## src/rtl/regfile_wb_scoreboard_pkg.sv

```systemverilog
// Shared sizing defaults and constants for the register file, write-back latch and scoreboard.
package regfile_wb_scoreboard_pkg;

  localparam int unsigned DATA_W_DEF = 32;
  localparam int unsigned ADDR_W_DEF = 5;
  localparam int unsigned REG_ZERO   = 0;

endpackage

```

## src/rtl/regfile_scoreboard.sv

```systemverilog
// Per-register busy scoreboard with set-over-clear priority and the decode stall decision.
module regfile_scoreboard
  import regfile_wb_scoreboard_pkg::*;
#(
  parameter int unsigned ADDR_W = ADDR_W_DEF
) (
  input  logic              clk,
  input  logic              rst_n,
  input  logic              issue_valid,
  input  logic [ADDR_W-1:0] issue_src1,
  input  logic [ADDR_W-1:0] issue_src2,
  input  logic [ADDR_W-1:0] issue_dest,
  input  logic              wb_valid,
  input  logic [ADDR_W-1:0] wb_reg,
  output logic              stall
);

  localparam int unsigned NREG = 2**ADDR_W;

  logic [NREG-1:0] busy;
  logic            hz_src1;
  logic            hz_src2;
  logic            hz_dest;
  logic            accept;

  // A register whose producer sits in the write-back latch is covered by the bypass.
  function automatic logic hazard(input logic [ADDR_W-1:0] r,
                                  input logic [NREG-1:0]   bv,
                                  input logic              v,
                                  input logic [ADDR_W-1:0] wr);
    return (r != ADDR_W'(REG_ZERO)) && bv[r] && !(v && (wr == r));
  endfunction

  always_comb begin
    hz_src1 = hazard(issue_src1, busy, wb_valid, wb_reg);
    hz_src2 = hazard(issue_src2, busy, wb_valid, wb_reg);
    hz_dest = hazard(issue_dest, busy, wb_valid, wb_reg);
    stall   = rst_n && issue_valid && (hz_src1 || hz_src2 || hz_dest);
    accept  = issue_valid && !stall;
  end

  // The set is issued last so a new producer wins over a same-edge completion.
  always_ff @(posedge clk or negedge rst_n) begin
    if (!rst_n) begin
      busy <= '0;
    end else begin
      if (wb_valid) begin
        busy[wb_reg] <= 1'b0;
      end
      if (accept && (issue_dest != ADDR_W'(REG_ZERO))) begin
        busy[issue_dest] <= 1'b1;
      end
    end
  end

endmodule

```

## src/rtl/regfile_wb_scoreboard.sv

```systemverilog
// Architectural register file fed by a one-cycle write-back latch that doubles as the
// decode bypass source; the busy scoreboard decides when decode must stall.
module regfile_wb_scoreboard
  import regfile_wb_scoreboard_pkg::*;
#(
  parameter              NAME   = "RF",
  parameter int unsigned DATA_W = DATA_W_DEF,
  parameter int unsigned ADDR_W = ADDR_W_DEF
) (
  input  logic              CLK,
  input  logic              RESET,
  input  logic [ADDR_W-1:0] ReadRegister1,
  input  logic [ADDR_W-1:0] ReadRegister2,
  output logic [DATA_W-1:0] RegisterData1,
  output logic [DATA_W-1:0] RegisterData2,
  input  logic              WBValid,
  input  logic [ADDR_W-1:0] WBRegister,
  input  logic [DATA_W-1:0] WBData,
  output logic [ADDR_W-1:0] WriteRegister1stPri1,
  output logic [DATA_W-1:0] WriteData1stPri1,
  output logic              Valid1stPri1,
  input  logic              IssueValid,
  input  logic [ADDR_W-1:0] IssueSrc1,
  input  logic [ADDR_W-1:0] IssueSrc2,
  input  logic [ADDR_W-1:0] IssueDest,
  output logic              Stall
);

  localparam int unsigned NREG = 2**ADDR_W;

  logic [DATA_W-1:0] mem [NREG];

  // NAME is a debug tag only; this empty scope just carries it into the hierarchy.
  if ($bits(NAME) == 0) begin : g_untagged
  end

  // Write-back latch and array commit; register 0 is never targeted because the
  // latch valid is already qualified against it.
  always_ff @(posedge CLK or negedge RESET) begin
    if (!RESET) begin
      mem                  <= '{default: '0};
      Valid1stPri1         <= 1'b0;
      WriteRegister1stPri1 <= '0;
      WriteData1stPri1     <= '0;
    end else begin
      Valid1stPri1         <= WBValid && (WBRegister != ADDR_W'(REG_ZERO));
      WriteRegister1stPri1 <= WBRegister;
      WriteData1stPri1     <= WBData;
      if (Valid1stPri1) begin
        mem[WriteRegister1stPri1] <= WriteData1stPri1;
      end
    end
  end

  assign RegisterData1 = mem[ReadRegister1];
  assign RegisterData2 = mem[ReadRegister2];

  regfile_scoreboard #(
    .ADDR_W (ADDR_W)
  ) u_scoreboard (
    .clk         (CLK),
    .rst_n       (RESET),
    .issue_valid (IssueValid),
    .issue_src1  (IssueSrc1),
    .issue_src2  (IssueSrc2),
    .issue_dest  (IssueDest),
    .wb_valid    (Valid1stPri1),
    .wb_reg      (WriteRegister1stPri1),
    .stall       (Stall)
  );

endmodule
```

## config.mk

```make
export PLATFORM = asap7
export DESIGN_NAME = regfile_wb_scoreboard
export DESIGN_NICKNAME = d
export VERILOG_FILES = /design/src/rtl/regfile_wb_scoreboard_pkg.sv /design/src/rtl/regfile_scoreboard.sv /design/src/rtl/regfile_wb_scoreboard.sv
export SDC_FILE = /design/constraint.sdc
export NUM_CORES = 2
export LEC_CHECK = 0
export BUFFER_PORTS_ARGS = -buffer_cell BUFx2_ASAP7_75t_R
export CAP_MARGIN = 20
export CORE_MARGIN = 1.5
export CORE_UTILIZATION = 50
export CORNER = TC
export DETAILED_ROUTE_END_ITERATION = 16
export GPL_ROUTABILITY_DRIVEN = 0
export PLACE_DENSITY = 0.78
export SETUP_SLACK_MARGIN = 30.0
export SYNTH_ARGS = -nofsm -noshare
export SYNTH_HDL_FRONTEND = slang
export SYNTH_SLANG_ARGS = --single-unit
```

## constraint.sdc

```tcl
# times in ps, capacitances in fF
create_clock -name CLK -period 669 [get_ports CLK]
set_input_delay 0 -clock CLK [delete_from_list [all_inputs] [get_ports CLK]]
set_output_delay 0 -clock CLK [all_outputs]
set_load 1 [all_outputs]
```

==> metrics.txt <==
synth top area cells=DFFASRHQNx1 (41%), OA21x2 (12%), NAND2x1 (11%); Seq/Total Area, Yosys=a little over 40%; critical path class=reg -> out; Critical Path AT=between 500 and 600 ps; delay of the slowest cell on the worst path=121 ps; PortBufs=around 170; final number of max-transition violations=45; Slew HR=-7.79%; peak supply drop=between 0.002 and 0.003 V; GRT Util Overall=15.6%; failing checks=slew limit; Total Wirelength=31400 um; M4 routed WL=6570 um; H-tree Lvls=2; PD cells=between 6000 and 7000 mW/mm2; max cap viols=0; Synth top cells by count=NAND2x1 (1338), OA21x2 (1176), DFFASRHQNx1 (1094), OA211x2 (985), AO21x1 (821); Post-synth ARST share=100%; Post-route DRC=0; DRT Pass-1 Iters=5; Cells after Synth=7868; most frequent cell after synthesis=NAND2x1; ratio of cells with drive above 1 in the final layout=between 30% and 40%; critical-path maximum fanout=30; yosys warns=1; M3 WL=around 15000 um; endpoints failing hold=0; Worst Clk Skew=approximately 11 ps; n_diodes=0; nets=just under 9000; worst hold slack=14.6 ps; clk sink count=about 1100; Setup violations, final=0; crit-path cells=XNOR2x2, OR5x1, OA211x2, OA21x2, OA21x2, AOI221x1, INVx3, BUFx2; die area=about 0.0023 mm2; crit path capture type=output port; DP Worst Slack=between 150 and 200 ps; first-pass GRT wire length=roughly 45000 um; P_leak=between 700 and 800 nW; Pwr Total=6.70 mW; Antenna Nets Post-Route=0; core area=between 0.002 and 0.0025 mm2; total congestion overflow=0; clock slew at the register clock pins of the worst setup and hold paths=between 15 and 20 ps; Clock Root Buffer=BUFx16f; initial DRC count=about 2600; fmax=1.76 GHz; Worst-Skew Late Latency=100 ps; final setup TNS=0 ps; total CTS buffers=59; area leader, netlist=DFFASRHQNx1; HPWL after DPL=about 18000 um; min-delay worst type=in -> async; Die W=48.1 um; postcts setup bufs=0; #FFs+latches synth=1094; vias in the first global route=between 70000 and 80000; unrepaired setup endpoints after global routing=false; via count=between 80000 and 90000; syn_area_per_cell=roughly 0.13 um2; die height=around 48 um; Slew @ Worst Pin=345 ps; Distinct cells, synth=28; Synth Flop Type=DFFASRHQNx1; M2 WL=~8400 um; I/O pins=169; Critical-path top delay cell=AOI221x1; Mapped Area=a little over 0.001 mm2; top-area cell type share of the netlist area=between 40% and 50%; post-route minimum period=around 570 ps; Wirelength per Cell=approximately 3.4 um; Startpoint Class=flop; Final period util=85.2%; largest net degree at the start of global routing=~130; Initial Util=50.4%; status=complete, but fails checks; area grow syn2layout=8.40%; vias per std cell=9.09; setup ws final=a little under 100 ps; # resized after CTS=0; CTS tree=done; maximum clock insertion buffer count=3; num rows=around 170; CP dominant cell by count=OA21x2; Worst EP required=669 ps
[cells by family (layout without fill, tap and decap cells)]
| logic type | count (synthesis) | count (layout) | synth area share, % |
|---|---|---|---|
| buffers and inverters | 1434 | 1336 | 8.61 |
| XOR/XNOR | 14 | 14 | 0.225 |
| flip-flops | 1094 | 1094 | 40.7 |
| AO/OA/AOI/OAI | 3022 | 3022 | 30.6 |
| AND/OR/NAND/NOR | 2303 | 2303 | 19.8 |
| other | 1 | 1094 | 0.00430 |
[critical path, delay by kind of cell, from the launching register on]
kind	cells	cell delay [ps]
flip-flops	1	94
AND/OR/NAND/NOR	1	47
AO/OA/AOI/OAI	4	198
XOR/XNOR	1	47
buffers and inverters	2	68
[final timing paths]
path                                    startpoint                       to  slack (ps)  depth (start not counted)
min reg2reg                  u_scoreboard.busy[25]    u_scoreboard.busy[25]          71                          1
max in group asynchronous                    RESET                   mem[4]         252                          9
max                        WriteRegister1stPri1[3]                    Stall          99                          8
min in group CLK                     WBRegister[0]  WriteRegister1stPri1[0]          15                          7
max reg2reg                WriteRegister1stPri1[2]                 mem[820]         147                          6
min                                          RESET                 mem[249]          15                          5
[final cells by class]
| cell class | instances | area, um2 |
|---|---|---|
| repair buffers | 627 | 54.6 |
| flip-flops and latches | 1094 | 415 |
| well taps | 416 | 12.1 |
| clock inverters | 21 | 2.14 |
| inverters | 603 | 26.6 |
| multi-input cells | 5339 | 516 |
| tie cells | 1094 | 47.9 |
| clock buffers | 85 | 29.9 |
| fillers | 9989 | 917 |
[state kept, by name, summed over array words and instances, names as in the netlist]
signal and cells:
Valid1stPri1 1, WriteData1stPri1 32, WriteRegister1stPri1 5, mem 1024, u_scoreboard.busy 32
[layer usage]
layer / GRT usage, % / up-vias / share of wire (%)
M4: 5.95 / 882 / 21
M1: - / 27800 / -
M7: 0 / - / 0
M5: 3.29 / 46 / 3.5
M6: 0.0159 / 0 / 0.12
M2: 34.9 / 45900 / 27
M3: 32.0 / 9702 / 49
[power breakdown]
| group | internal (mW) | leakage (nW) | switching (mW) |
|---|---|---|---|
| clock network | 1.01 | 49.8 | 0.721 |
| logic | 1.24 | 489 | 1.01 |
| registers | 2.33 | 192 | 0.389 |
[layout by cell type, fill, tap and decap left out]
cell / netlist / final
AND2x2: 17 / 17
AND3x1: 27 / 27
AND4x1: 2 / 2
AO21x1: 821 / 821
AO221x1: 5 / 5
AO22x1: 6 / 6
AO32x1: 25 / 25
AOI221x1: 1 / 1
BUFx10: 0 / 24
BUFx16f: 0 / 6
BUFx2: 809 / 456
BUFx24: 0 / 61
BUFx3: 17 / 111
BUFx4: 0 / 2
BUFx5: 0 / 2
BUFx6f: 4 / 37
BUFx8: 0 / 13
CKINVDCx5p33: 0 / 1
CKINVDCx6p67: 0 / 1
DFFASRHQNx1: 1094 / 1094
INVx1: 602 / 594
INVx2: 0 / 4
INVx3: 1 / 15
INVx4: 0 / 8
INVx5: 0 / 1
NAND2x1: 1338 / 1338
NOR2x1: 275 / 275
OA211x2: 985 / 985
OA21x2: 1176 / 1176
OAI21x1: 1 / 1
OAI22x1: 2 / 2
OR2x2: 8 / 8
OR3x1: 629 / 629
OR4x1: 5 / 5
OR5x1: 2 / 2
TIEHIx1: 1 / 1094
XNOR2x1: 3 / 3
XNOR2x2: 11 / 11
[per-stage QoR]
stage          instances  util (%)  area (um2)
2_1_floorplan       8961         -        1070
6_report            9279      54.6        1100
3_3_place_gp        8879      51.9        1050
4_1_cts             9275      54.5        1100
3_5_place_dp        8880      51.9        1050
5_1_grt             9279      54.6        1100
[timing repair]
action	in CTS	in global routing
hold buffers	289	0
hold endpoints to repair	446	0
endpoints found under the setup margin	0	0
Note: power is estimated with default switching activity, not from simulation.
